===== src/rtl/spi_status_tx_pkg.sv =====
// Shared types and frame layout for the SPI status transmitter.
// The frame is sent MSB first as {brush, color, pad, x, y, seq}.
package spi_status_pkg;

    localparam int FRAME_BITS = 32;
    localparam int BRUSH_MSB  = 31;
    localparam int COLOR_MSB  = 30;
    localparam int X_MSB      = 25;
    localparam int Y_MSB      = 15;
    localparam int SEQ_MSB    = 5;

    typedef enum logic [1:0] {
        IDLE  = 2'd0,
        SHIFT = 2'd1,
        DONE  = 2'd2
    } tx_state_t;

    typedef struct packed {
        logic       brush;
        logic [2:0] color;
        logic [1:0] pad;
        logic [9:0] x;
        logic [9:0] y;
        logic [5:0] seq;
    } status_frame_t;

endpackage


===== src/rtl/spi_status_tx_sync_edge.sv =====
// Multi-flop synchronizer for an asynchronous pin, followed by a registered
// previous-sample compare that produces single-cycle rise/fall pulses.
module sync_edge #(
    parameter int STAGES = 2
) (
    input  logic clk,
    input  logic srst,
    input  logic din,
    output logic rise,
    output logic fall
);

    logic [STAGES-1:0] sync_reg;
    logic              prev_reg;

    // Reset to 0 so that a reset taken while cs is held low cannot fake a falling edge.
    always_ff @(posedge clk) begin
        if (srst) begin
            sync_reg[0] <= 1'b0;
        end else begin
            sync_reg[0] <= din;
        end
    end

    generate
        for (genvar gi = 1; gi < STAGES; gi++) begin : g_stage
            always_ff @(posedge clk) begin
                if (srst) begin
                    sync_reg[gi] <= 1'b0;
                end else begin
                    sync_reg[gi] <= sync_reg[gi-1];
                end
            end
        end
    endgenerate

    always_ff @(posedge clk) begin
        if (srst) begin
            prev_reg <= 1'b0;
        end else begin
            prev_reg <= sync_reg[STAGES-1];
        end
    end

    assign rise = sync_reg[STAGES-1] & ~prev_reg;
    assign fall = ~sync_reg[STAGES-1] & prev_reg;

endmodule


===== src/rtl/spi_status_tx.sv =====
// MISO-side transmitter: snapshots the status shadow register on cs fall
// and shifts it out MSB first in SPI mode 0, all on the system clock.
module spi_status_tx
    import spi_status_pkg::*;
#(
    parameter int SYNC_STAGES = 2,
    parameter int SEQ_BITS    = 6
) (
    input  logic       clk,
    input  logic       reset,
    input  logic       sck,
    input  logic       cs,
    output logic       sdo,
    input  logic       upd_valid,
    input  logic [9:0] x,
    input  logic [9:0] y,
    input  logic       brush,
    input  logic [2:0] colorCode,
    output logic       busy,
    output logic       frame_done,
    output logic       frame_abort
);

    logic sck_rise;
    logic sck_fall;
    logic cs_rise;
    logic cs_fall;

    sync_edge #(.STAGES(SYNC_STAGES)) u_sck_sync (
        .clk  (clk),
        .srst (reset),
        .din  (sck),
        .rise (sck_rise),
        .fall (sck_fall)
    );

    sync_edge #(.STAGES(SYNC_STAGES)) u_cs_sync (
        .clk  (clk),
        .srst (reset),
        .din  (cs),
        .rise (cs_rise),
        .fall (cs_fall)
    );

    tx_state_t               state_reg;
    logic [5:0]              bit_cnt_reg;
    logic [FRAME_BITS-1:0]   shift_reg;
    logic                    sdo_reg;
    logic                    busy_reg;
    logic                    done_reg;
    logic                    abort_reg;
    logic [SEQ_BITS-1:0]     seq_reg;
    status_frame_t           shadow_reg;
    status_frame_t           upd_frame;
    status_frame_t           snap_frame;

    always_comb begin
        upd_frame       = '0;
        upd_frame.brush = brush;
        upd_frame.color = colorCode;
        upd_frame.x     = x;
        upd_frame.y     = y;

        // A same-cycle update wins over the stored shadow in the snapshot.
        snap_frame      = upd_valid ? upd_frame : shadow_reg;
        snap_frame.pad  = 2'b00;
        snap_frame.seq  = (SEQ_MSB + 1)'(seq_reg);
    end

    always_ff @(posedge clk) begin
        if (reset) begin
            state_reg   <= IDLE;
            bit_cnt_reg <= '0;
            shift_reg   <= '0;
            sdo_reg     <= 1'b0;
            busy_reg    <= 1'b0;
            done_reg    <= 1'b0;
            abort_reg   <= 1'b0;
            seq_reg     <= '0;
            shadow_reg  <= '0;
        end else begin
            done_reg  <= 1'b0;
            abort_reg <= 1'b0;
            if (upd_valid) begin
                shadow_reg <= upd_frame;
            end

            case (state_reg)
                IDLE: begin
                    sdo_reg  <= 1'b0;
                    busy_reg <= 1'b0;
                    if (cs_fall) begin
                        shift_reg   <= snap_frame;
                        bit_cnt_reg <= '0;
                        sdo_reg     <= snap_frame[FRAME_BITS-1];
                        busy_reg    <= 1'b1;
                        state_reg   <= SHIFT;
                    end
                end

                SHIFT: begin
                    if (cs_rise) begin
                        state_reg <= IDLE;
                        sdo_reg   <= 1'b0;
                        busy_reg  <= 1'b0;
                        abort_reg <= 1'b1;
                    end else if (sck_rise) begin
                        bit_cnt_reg <= bit_cnt_reg + 6'd1;
                        if (bit_cnt_reg == 6'(FRAME_BITS - 1)) begin
                            state_reg <= DONE;
                            sdo_reg   <= 1'b0;
                        end
                    end else if (sck_fall) begin
                        shift_reg <= {shift_reg[FRAME_BITS-2:0], 1'b0};
                        sdo_reg   <= shift_reg[FRAME_BITS-2];
                    end
                end

                DONE: begin
                    // bit_cnt stays at 32 here; further sck edges are ignored.
                    sdo_reg <= 1'b0;
                    if (cs_rise) begin
                        state_reg <= IDLE;
                        busy_reg  <= 1'b0;
                        done_reg  <= 1'b1;
                        seq_reg   <= seq_reg + 1'b1;
                    end
                end

                default: begin
                    state_reg <= IDLE;
                    sdo_reg   <= 1'b0;
                    busy_reg  <= 1'b0;
                end
            endcase
        end
    end

    assign sdo         = sdo_reg;
    assign busy        = busy_reg;
    assign frame_done  = done_reg;
    assign frame_abort = abort_reg;

endmodule

===== config.mk =====
export PLATFORM = asap7
export DESIGN_NAME = spi_status_tx
export DESIGN_NICKNAME = d
export VERILOG_FILES = /design/src/rtl/spi_status_tx_pkg.sv /design/src/rtl/spi_status_tx_sync_edge.sv /design/src/rtl/spi_status_tx.sv
export SDC_FILE = /design/constraint.sdc
export NUM_CORES = 1
export LEC_CHECK = 0
export BUFFER_PORTS_ARGS = -buffer_cell BUFx4_ASAP7_75t_R
export CORE_UTILIZATION = 55
export CORNER = BC
export DETAILED_ROUTE_END_ITERATION = 8
export HOLD_SLACK_MARGIN = 8.0
export PLACE_DENSITY = 0.76
export SLEW_MARGIN = 20
export SYNTH_ARGS = -nofsm -noshare
export SYNTH_HDL_FRONTEND = slang
export SYNTH_SLANG_ARGS = --single-unit

===== constraint.sdc =====
# times in ps, capacitances in fF
create_clock -name clk -period 238 [get_ports clk]
set_input_delay 11.9 -clock clk [delete_from_list [all_inputs] [get_ports clk]]
set_output_delay 11.9 -clock clk [all_outputs]
set_load 5 [all_outputs]

After elaboration in Yosys (flattened, before gate mapping)
Index checks and enable logic that the tools add are counted.

word-level totals
  register bits after elaboration = 79
  input port bits = 29
  output and inout port bits = 4
  word-level logic and storage cells = 80

cells by class
  add/sub/neg operators = 2
  equality and inequality tests = 14
  muxes and demuxes = 26
  bitwise gates (word level) = 10
  reductions and logical operators = 10

operators by type and width
  cell                   number
  $mux W31               4
  $pmux W31 S2           1
  $mux W32               1
  $mux W6                3
  $add A6 B1 Y6 const B  2
  $ne A2 B2 Y1 const B   6
  $pmux W6 S2            1
  $mux W2                5
  $mux W1                8
  $ne A4 B4 Y1 const B   2
  $reduce_and A4 Y1      2
  $eq A6 B5 Y1 const B   1
  $ne A3 B3 Y1 const B   2
  $not A1 Y1             6
  $pmux W2 S3            1
  $reduce_or A2 Y1       3
  $reduce_and A5 Y1      1
  $and A1 B1 Y1          4
  $pmux W1 S2            2
  $reduce_and A2 Y1      2
  $eq A2 B1 Y1 const B   1
  $eq A2 B2 Y1 const B   1
  $logic_not A2 Y1       1
  $ne A2 B1 Y1 const B   1
  $reduce_bool A2 Y1     1

Depth between registers and ports, before layout
Gate-level depths: netlist of run 1.

  depth in word-level cells = 6
  gate-level depth with buffers = 7
  depth with buffers taken out = 5

Modules after synthesis
From an unflattened synthesis of run 1, not the netlist that was laid out.

unflattened totals
  cell total of the unflattened synthesis = 434
  area, all modules = 57.372 µm²

modules (own cells, without submodules)
  module         times used  cells each  area each (µm²)
  spi_status_tx  1           414         54.398
  sync_edge      2           10          1.487

Worst setup path after synthesis of run 1
Ideal clock, no wire load.

  path type = flip-flop to flip-flop
  start point = reg state_reg[0]
  end point = reg seq_reg[5]
  arrival time = 185.0 ps
  data required time = 223.0 ps
  slack = 38.0 ps
  stages on the path, launching flop included = 6
  buffers on the path = 0
  clock period less this slack = 200.0 ps
  cells stage by stage = DFFHQNx1 -> INVx5 -> OR5x1 -> OR5x1 -> XOR2x2 -> AND2x2

between the ends
  cells in the longest elaborated chain, start to end = 2

ends and longest elaborated chain
  what                         RTL line              RTL
  start, declared              spi_status_tx.sv:45   tx_state_t state_reg;
  start signal, assigned       spi_status_tx.sv:72   state_reg <= IDLE;
  start signal, assigned       spi_status_tx.sv:97   state_reg <= SHIFT;
  start signal, assigned       spi_status_tx.sv:103  state_reg <= IDLE;
  $eq A2 B2 Y1                 spi_status_tx.sv:88   case (state_reg)
  $reduce_and A2 Y1 (no line)  --
  end signal, assigned         spi_status_tx.sv:126  seq_reg <= seq_reg + 1'b1;
  end, declared                spi_status_tx.sv:52   logic [SEQ_BITS-1:0] seq_reg;

No other way between the ends.
A chain may end at the register's enable or synchronous reset.

Worst setup path in the final report of run 1
  start point = reg state_reg[0]
  end point = reg shift_reg[24]

between the ends
  cells in the longest elaborated chain, start to end = 3
  elaborated cells on any way between the ends = 9
  classes of those cells = 5 x eq/ne; 1 x mux; 3 x reduce/logical

ends and longest elaborated chain
  what                                                          RTL line              RTL
  $eq A2 B1 Y1 or $logic_not A2 Y1 (tied branches)              spi_status_tx.sv:88
  $ne A2 B2 Y1 (no line) or $reduce_bool A2 Y1 (tied branches)  --
  $reduce_and A5 Y1 (no line)                                   --
  end signal, assigned                                          spi_status_tx.sv:93   shift_reg <= snap_frame;
  end signal, assigned                                          spi_status_tx.sv:114  shift_reg <= {shift_reg[FRAME_BITS-2:0], 1'b0};
  end, declared                                                 spi_status_tx.sv:47   logic [FRAME_BITS-1:0] shift_reg;

Parallel ways exist; a longest one is shown, timed or not.

==> impl_metrics.json, run 1 <==
{
  "run_status": "finished clean",
  "worst_ep_arrival_time_ps": 252,
  "wl_m4_um": 55,
  "row_count": 35,
  "grt-ovfl-total": 0,
  "groute.usage.overall_pct": 8.04,
  "most_frequent_standard_cell_in_the_layout_excluding_fill_and_tap_cells": "DFFHQNx1",
  "setup-violations-final": 0,
  "detail-route-antenna-nets": 0,
  "clock.fmax_mhz": 4590,
  "worst_r2r_startpoint": "state_reg[0]",
  "dpl_ws_ps": 28.5,
  "cts.sinks": 79,
  "flow.area_growth_from_synthesis_pct": 20.0,
  "dp.final_hpwl_um": 540,
  "design_area_um2": 62.2,
  "cp_data_required_time_ps": 272,
  "crit_chain": "INVx5, OA211x2, OA22x2, OA211x2, AOI211x1",
  "pin_count_of_the_biggest_net_entering_global_routing": 48,
  "critical_path.max_stage_delay_ps": 59,
  "num_io_pins": 33,
  "cts.reportedPaths.clkPinSlew_ps": 29,
  "critical_path.slowest_cell": "DFFHQNx1",
  "clockRootBuffer": "BUFx2",
  "vdd_drop_max_mv": 6.73,
  "synth_top_cells_by_area": "DFFHQNx1 44%, AOI211x1 9.5%, OA211x2 7.2%",
  "final-hold-violation-count": 0,
  "postRouteWirelength_um": 852,
  "clkLatencyLatePin_ps": 48,
  "synthesis.nets": 391,
  "drt-m2-wl_um": 348,
  "static-leakage-power_nw": 38.0,
  "final.setup.worst_slack_ps": 19.9,
  "setup.worst_path.start_class": "flop",
  "fin_util_pct": 68.1,
  "cts.repair.resized": 0,
  "final.fill_count": 475,
  "cts-htree-levels": 3,
  "numCtsBuffers": 9,
  "vias": 3403,
  "ctsLongestPathBuffers": 2,
  "initial_core_util_pct": 56.7,
  "fin_nets": 474,
  "placed_instance_area_um2": 55.4,
  "tritoncts": "built",
  "ys_seq_elements": 79,
  "timing.hold.worst.start": "reset",
  "max_slew_margin_pct": 59.9,
  "place.port_buffers": 32,
  "finalClockSkew_ps": 3.94,
  "layout_common_cells": "79 x DFFHQNx1, 69 x BUFx2, 38 x NOR2x1",
  "fp.dieH_um": 11.7,
  "dr.first_iter.drc_count": 130,
  "cellPowerDensity_nw_per_um2": 18000,
  "core-area_um2": 91.3,
  "largest_register_ff_count": 31,
  "yosys_warnings": 1,
  "period_minus_slack_ps": 218,
  "synth_top_cell_area_share_pct": 44.4,
  "syn_inst": 362,
  "syn-cell-area_um2": 51.8,
  "wl_m3_um": 420,
  "floorplan_die_area_um2": 137,
  "netlist.top_cell.by_area": "DFFHQNx1",
  "place_congestion": 0.576,
  "antenna-diode-count": 0,
  "timing.critical_path.fanout_max": 31,
  "first_global_vias": 3399,
  "worst-setup-path-type": "reg -> reg",
  "timing.critical_path.from": "state_reg[0]",
  "ys_seq_area_share_pct": 44.4,
  "route.detailed.vias_per_inst": 6.54,
  "avgSynthCellArea_um2": 0.143,
  "finalCritPeriodShare_pct": 91.6,
  "rsz0062_at_grt": "no",
  "detailedRoute.firstPassIterationCount": 4,
  "hold_path.class": "in -> reg",
  "drcViolationCount": 0,
  "final_layout_size_suffix_gt1_share_pct": 48.4,
  "timing_max_transition_violations_final": 0,
  "timing.critical_path.mode_cell": "OA211x2",
  "synth.distinct_cells": 30,
  "setup.worst_path.end_class": "flop",
  "worst_pin_slew_ps": 128,
  "grt_first_pass_wirelength_mm": 1.46,
  "final_routed_wire_length_divided_by_cell_count_um": 1.64,
  "maxCapViolations": 0,
  "fin_tns_setup_ps": 0,
  "floorplan.die.width_um": 11.7
}
routing by layer:
layer / vias to the layer above / share of wire (%) / GRT usage (%)
M7: - / 0 / 0
M6: 0 / 0 / 0
M5: 0 / 3.3 / 3.16
M4: 27 / 6.5 / 1.76
M3: 132 / 49 / 16.4
M2: 1818 / 41 / 17.8
M1: 1426 / - / -
critical path: cells and delay by family, from the launching register on:
kind	cells	cell delay, ps
buffers and inverters	1	13
DFF	1	59
AOI/OAI and AO/OA	4	130
final timing paths:
| check | to | slack, ps | depth (start not counted) |
|---|---|---|---|
| setup / recovery | shift_reg[24] | 20 | 5 |
| hold / removal | shadow_reg[8] | 12 | 5 |
| setup reg to reg | shift_reg[24] | 20 | 5 |
| hold reg to reg | u_cs_sync.sync_reg[1] | 35 | 1 |
Yosys cell counts, drive strengths merged:
| library cell | instances |
|---|---|
| DFFHQN | 79 |
| NOR2 | 38 |
| NAND2 | 32 |
| OA211 | 32 |
| AOI211 | 28 |
| OA21 | 27 |
| BUF | 25 |
| OR2 | 23 |
| INV | 18 |
| AND2 | 14 |
| AND3 | 12 |
| AO21 | 10 |
| OR5 | 5 |
| AND4 | 4 |
| AO221 | 3 |
| OR3 | 2 |
| OR4 | 2 |
| XNOR2 | 2 |
| MAJ | 1 |
| NAND3 | 1 |
| OA22 | 1 |
| OAI21 | 1 |
| OAI22 | 1 |
| XOR2 | 1 |
logic make-up (layout without fill, tap and decap cells):
logic type	Yosys count	in the layout	synth area share, %
AND/OR/NAND/NOR	133	133	23.1
AO/OA/AOI/OAI	103	103	25.3
flip-flops	79	79	44.4
buffers and inverters	43	131	5.96
XOR/XNOR	3	3	0.928
adder cells (fa/ha/maj)	1	1	0.253
per-stage QoR:
stage | power [mW] | cells | hold WS (ps)
global route | 1.15 | 520 | 11.1
global placement | 0.675 | 445 | 31.4
CTS | 1.13 | 520 | 11.8
finish | 1.12 | 520 | 12.2
detailed placement | 0.676 | 445 | 31.6
floorplan | 0.656 | 362 | 14.1
final cells by class:
type | instances | area [µm²] | share of cell area, %
Sequential cell | 79 | 23.0 | 37.0
Clock buffer | 15 | 2.39 | 3.85
Multi-Input combinational cell | 240 | 25.7 | 41.3
Inverter | 18 | 0.846 | 1.36
Timing Repair Buffer | 97 | 8.09 | 13.0
Clock inverter | 1 | 0.0729 | 0.117
Tap cell | 70 | 2.04 | 3.28
power breakdown:
group,leakage (nW),internal (mW),switching (mW)
clock,2.17,0.264,0.180
combinational,22.9,0.0779,0.0632
sequential,12.9,0.526,0.0118
total,38.0,0.867,0.255
timing repair:
action,CTS,global route
setup buffers,0,0
hold buffers,59,0
hold endpoints to repair,42,0
No activity file was read; power rests on OpenSTA's default activity.
==> inputs of run 2 (changes only) <==
--- a/config.mk
+++ b/config.mk
@@ -6,11 +6,13 @@
 export NUM_CORES = 1
 export LEC_CHECK = 0
 export BUFFER_PORTS_ARGS = -buffer_cell BUFx4_ASAP7_75t_R
-export CORE_UTILIZATION = 55
+export CELL_PAD_IN_SITES_DETAIL_PLACEMENT = 2
+export CELL_PAD_IN_SITES_GLOBAL_PLACEMENT = 2
+export CORE_UTILIZATION = 41
 export CORNER = BC
 export DETAILED_ROUTE_END_ITERATION = 8
 export HOLD_SLACK_MARGIN = 8.0
-export PLACE_DENSITY = 0.76
+export PLACE_DENSITY_LB_ADDON = 0.1
 export SLEW_MARGIN = 20
 export SYNTH_ARGS = -nofsm -noshare
 export SYNTH_HDL_FRONTEND = slang
==> run 2 against run 1 <==
- count of clock-buffer cells in the layout down 1
- global-route usage down 0.85 points
- clock skew down 1.0 ps
- critical endpoint is now shift_reg[16]
- highest routed layer unchanged
==> impl_metrics.json, run 2 (synthesis results as in run 1) <==
{
  "run_status": "finished clean",
  "worst-setup-path-type": "reg -> reg",
  "final.fill_count": 800,
  "detailedRoute.firstPassIterationCount": 3,
  "worst_r2r_startpoint": "state_reg[0]",
  "cts.reportedPaths.clkPinSlew_ps": 18,
  "final_layout_size_suffix_gt1_share_pct": 48.6,
  "clockRootBuffer": "BUFx4",
  "floorplan.die.width_um": 13.2,
  "fin_nets": 475,
  "first_global_vias": 3498,
  "wl_m3_um": 481,
  "cts.repair.resized": 0,
  "dr.first_iter.drc_count": 45,
  "grt-ovfl-total": 0,
  "timing.critical_path.fanout_max": 31,
  "timing.hold.worst.start": "brush",
  "max_slew_margin_pct": 38.6,
  "initial_core_util_pct": 41.9,
  "flow.area_growth_from_synthesis_pct": 19.5,
  "largest_register_ff_count": 31,
  "setup.worst_path.end_class": "flop",
  "row_count": 41,
  "numCtsBuffers": 9,
  "worst_pin_slew_ps": 196,
  "timing.critical_path.from": "state_reg[0]",
  "final_routed_wire_length_divided_by_cell_count_um": 1.84,
  "most_frequent_standard_cell_in_the_layout_excluding_fill_and_tap_cells": "DFFHQNx1",
  "static-leakage-power_nw": 37.5,
  "grt_first_pass_wirelength_mm": 1.65,
  "fp.dieH_um": 13.2,
  "setup-violations-final": 0,
  "hold_path.class": "in -> reg",
  "setup.worst_path.start_class": "flop",
  "antenna-diode-count": 0,
  "timing_max_transition_violations_final": 0,
  "postRouteWirelength_um": 983,
  "period_minus_slack_ps": 223,
  "rsz0062_at_grt": "no",
  "clock.fmax_mhz": 4490,
  "vdd_drop_max_mv": 5.86,
  "drcViolationCount": 0,
  "vias": 3422,
  "dp.final_hpwl_um": 605,
  "detail-route-antenna-nets": 0,
  "layout_common_cells": "79 x DFFHQNx1, 60 x BUFx2, 41 x BUFx4",
  "drt-m2-wl_um": 430,
  "route.detailed.vias_per_inst": 6.42,
  "num_io_pins": 33,
  "floorplan_die_area_um2": 175,
  "finalClockSkew_ps": 2.89,
  "tritoncts": "built",
  "cp_data_required_time_ps": 272,
  "cellPowerDensity_nw_per_um2": 16200,
  "fin_tns_setup_ps": 0,
  "wl_m4_um": 39,
  "clkLatencyLatePin_ps": 47,
  "final-hold-violation-count": 0,
  "final-seq-area_um2": 23.0,
  "cts.sinks": 79,
  "multiInputGateArea_um2": 25.7,
  "place.port_buffers": 32,
  "maxCapViolations": 0,
  "pin_count_of_the_biggest_net_entering_global_routing": 56,
  "groute.usage.overall_pct": 7.19,
  "worst_ep_arrival_time_ps": 257,
  "fin_util_pct": 50.1,
  "core-area_um2": 124,
  "ctsLongestPathBuffers": 2,
  "place_congestion": 0.519,
  "cts-htree-levels": 3,
  "finalCritPeriodShare_pct": 93.6
}
run 2: per-stage QoR:
step	instances	hold WS [ps]	power (mW)	instance area [µm²]	worst slack, ps
2_1_floorplan	362	14.1	0.656	51.8	38.0
3_3_place_gp	459	29.1	0.679	56.1	29.0
3_5_place_dp	459	29.4	0.680	56.1	24.5
4_1_cts	533	10.6	1.02	62.0	16.5
5_1_grt	533	9.73	1.04	62.0	6.58
6_report	533	11.6	1.01	62.0	15.1
run 2: power by group:
part	switching (mW)	total [mW]	leakage, nW	internal (mW)
registers	0.0118	0.539	12.9	0.527
logic	0.0643	0.144	23.3	0.0793
clock network	0.170	0.324	1.27	0.154
run 2: per-layer routing:
metal	global-route usage [%]	vias up	part of all wire, %
M1	-	1428	-
M2	16.5	1877	44
M3	14.3	89	49
M4	1.87	28	4.0
M5	2.54	0	3.2
M6	0	0	0
M7	0	-	0
run 2: worst paths after layout:
| check | to | slack (ps) | cells after the start |
|---|---|---|---|
| max | shift_reg[16] | 15 | 5 |
| min | shadow_reg[31] | 12 | 4 |
| max reg2reg | shift_reg[16] | 15 | 5 |
| min reg2reg | u_sck_sync.sync_reg[1] | 33 | 1 |
run 2: area by class of cell:
class                           instances  area share [%]
Clock inverter                          2           0.235
Sequential cell                        79            37.2
Timing Repair Buffer                   98            13.4
Multi-Input combinational cell        240            41.5
Clock buffer                           14            2.47
Inverter                               18            1.36
Tap cell                               82            3.86
run 2: repair_timing:
item	4_1_cts	5_1_grt
setup buffers	0	0
hold buffers	58	0
endpoints found under the hold margin	34	0
run 2: critical path, cell delays in order, from the launching register on:
cell and delay [ps]:
DFFHQNx1 58, INVx5 13, OA211x2 36, OA22x2 44
OA211x2 42, AOI211x1 11
==> inputs of run 3 (changes only) <==
--- a/config.mk
+++ b/config.mk
@@ -8,8 +8,9 @@
 export BUFFER_PORTS_ARGS = -buffer_cell BUFx4_ASAP7_75t_R
 export CELL_PAD_IN_SITES_DETAIL_PLACEMENT = 2
 export CELL_PAD_IN_SITES_GLOBAL_PLACEMENT = 2
-export CORE_UTILIZATION = 41
+export CORE_UTILIZATION = 42
 export CORNER = BC
+export CTS_BUF_LIST = BUFx8_ASAP7_75t_R
 export DETAILED_ROUTE_END_ITERATION = 8
 export HOLD_SLACK_MARGIN = 8.0
 export PLACE_DENSITY_LB_ADDON = 0.1
==> run 3 against run 2 <==
- clock skew hardly changed
- first-iteration DRC count up 22%
- register-to-register slack hardly changed
- sequential power about the same
- maximum frequency decreased by 0.25%
- final cell count fell by 4.9%
- non-clock buffer count decreased by 24
- worst setup slack got worse by 0.55 ps
- highest routed layer unchanged
==> impl_metrics.json, run 3 (synthesis results as in run 1) <==
{
  "dr.first_iter.drc_count": 55,
  "finalCritPeriodShare_pct": 93.9,
  "final.fill_count": 765,
  "grt-ovfl-total": 0,
  "clkLatencyLatePin_ps": 41,
  "multiInputGateArea_um2": 25.7,
  "wl_m4_um": 38,
  "cellPowerDensity_nw_per_um2": 17300,
  "placed_cells": 455,
  "worst_pin_slew_ps": 94.5,
  "most_frequent_standard_cell_in_the_layout_excluding_fill_and_tap_cells": "DFFHQNx1",
  "drcViolationCount": 0,
  "place_congestion": 0.504,
  "setup-violations-final": 0,
  "num_io_pins": 33,
  "clockRootBuffer": "BUFx8",
  "finalClockSkew_ps": 2.89,
  "static-leakage-power_nw": 36.8,
  "dpl_ws_ps": 24.0,
  "cts.reportedPaths.clkPinSlew_ps": 13,
  "dp.final_hpwl_um": 583,
  "period_minus_slack_ps": 223,
  "fin_util_pct": 50.7,
  "setup.worst_path.start_class": "flop",
  "antenna-diode-count": 0,
  "clock_power_share_pct": 35.5,
  "pin_count_of_the_biggest_net_entering_global_routing": 48,
  "numCtsBuffers": 9,
  "final-hold-violation-count": 0,
  "p_comb_share_pct": 12.8,
  "core-area_um2": 120,
  "cts-htree-levels": 3,
  "cts.sinks": 79,
  "maxCapViolations": 0,
  "postRouteWirelength_um": 944,
  "worst-setup-path-type": "reg -> reg",
  "max_slew_margin_pct": 70.5,
  "timing.critical_path.fanout_max": 31,
  "clock.fmax_mhz": 4480,
  "detailedRoute.firstPassIterationCount": 3,
  "flow.area_growth_from_synthesis_pct": 16.8,
  "timing.critical_path.from": "state_reg[0]",
  "worst_ep_arrival_time_ps": 250,
  "design_area_um2": 60.6,
  "groute.usage.overall_pct": 7.35,
  "floorplan_die_area_um2": 172,
  "layout_common_cells": "79 x DFFHQNx1, 38 x NOR2x1, 36 x BUFx2",
  "run_status": "finished clean",
  "rsz0062_at_grt": "no",
  "layoutNonFillerInstCount": 507,
  "report.power.total_mw": 1.05,
  "fp.dieH_um": 13.1,
  "final_routed_wire_length_divided_by_cell_count_um": 1.86,
  "largest_register_ff_count": 31,
  "timing.hold.worst.start": "reset",
  "sw_share_pct": 25.1,
  "power.net_switching_mw": 0.263,
  "final.setup.worst_slack_ps": 14.6,
  "timing.hold.ws_ps": 9.48,
  "tritoncts": "built",
  "route.detailed.vias_per_inst": 6.61,
  "floorplan.die.width_um": 13.1,
  "place.port_buffers": 32,
  "final-seq-area_um2": 23.0,
  "drt-m2-wl_um": 413,
  "wl_m3_um": 457,
  "hold_path.class": "in -> reg",
  "power.share.sequential_pct": 51.6,
  "vias": 3350,
  "timing_max_transition_violations_final": 0,
  "ctsLongestPathBuffers": 2,
  "setup.worst_path.end_class": "flop",
  "fin_tns_setup_ps": 0,
  "vdd_drop_max_mv": 6.11,
  "final_layout_size_suffix_gt1_share_pct": 45.4,
  "internal_power_summed_over_all_cells_mw": 0.785,
  "fin_nets": 451,
  "worst_r2r_startpoint": "state_reg[0]",
  "grt_first_pass_wirelength_mm": 1.61,
  "row_count": 40,
  "cp_data_required_time_ps": 265,
  "initial_core_util_pct": 43.4,
  "first_global_vias": 3499,
  "detail-route-antenna-nets": 0,
  "placed_instance_area_um2": 55.9
}
[run 3: power by group through the flow]
stage                     registers [mW]  logic, mW  clock network (mW)
after floorplan                    0.555      0.101                   0
after global placement             0.557      0.121                   0
after detailed placement           0.557      0.122                   0
after CTS                          0.542      0.135               0.378
after global routing               0.542      0.142               0.394
final                              0.542      0.135               0.373
[run 3: path summary, 6_finish.rpt]
check | to | slack (ps) | cells past startpoint
worst max register to register | shift_reg[9] | 15 | 5
worst max-delay path | shift_reg[9] | 15 | 5
worst min register to register | u_cs_sync.sync_reg[1] | 33 | 1
worst min-delay path | shift_reg[3] | 9 | 3
[run 3: layer usage]
layer,vias up,global-route usage (%),part of all wire [%]
M7,-,0,0
M2,1867,16.8,44
M5,0,3.01,3.6
M3,72,14.6,48
M1,1380,-,-
M4,31,1.63,4.0
M6,0,0,0
[run 3: layout make-up]
type                            instances  share of cell area [%]
Clock inverter                          7                   0.794
Clock buffer                            9                    2.60
Multi-Input combinational cell        240                    42.4
Inverter                               18                    1.40
Timing Repair Buffer                   74                    10.9
Sequential cell                        79                    38.0
Tap cell                               80                    3.85
[run 3: critical path: stages, from the launching register on]
cell,delay [ps]
DFFHQNx1,56
INVx5,13
OA211x2,36
OA22x2,43
OA211x2,42
AOI211x1,13
[run 3: repair_timing]
action                                 4_1_cts  5_1_grt
hold buffers                                36        0
endpoints found under the hold margin       41        0
setup buffers                                0        0
resized for setup                            0        0
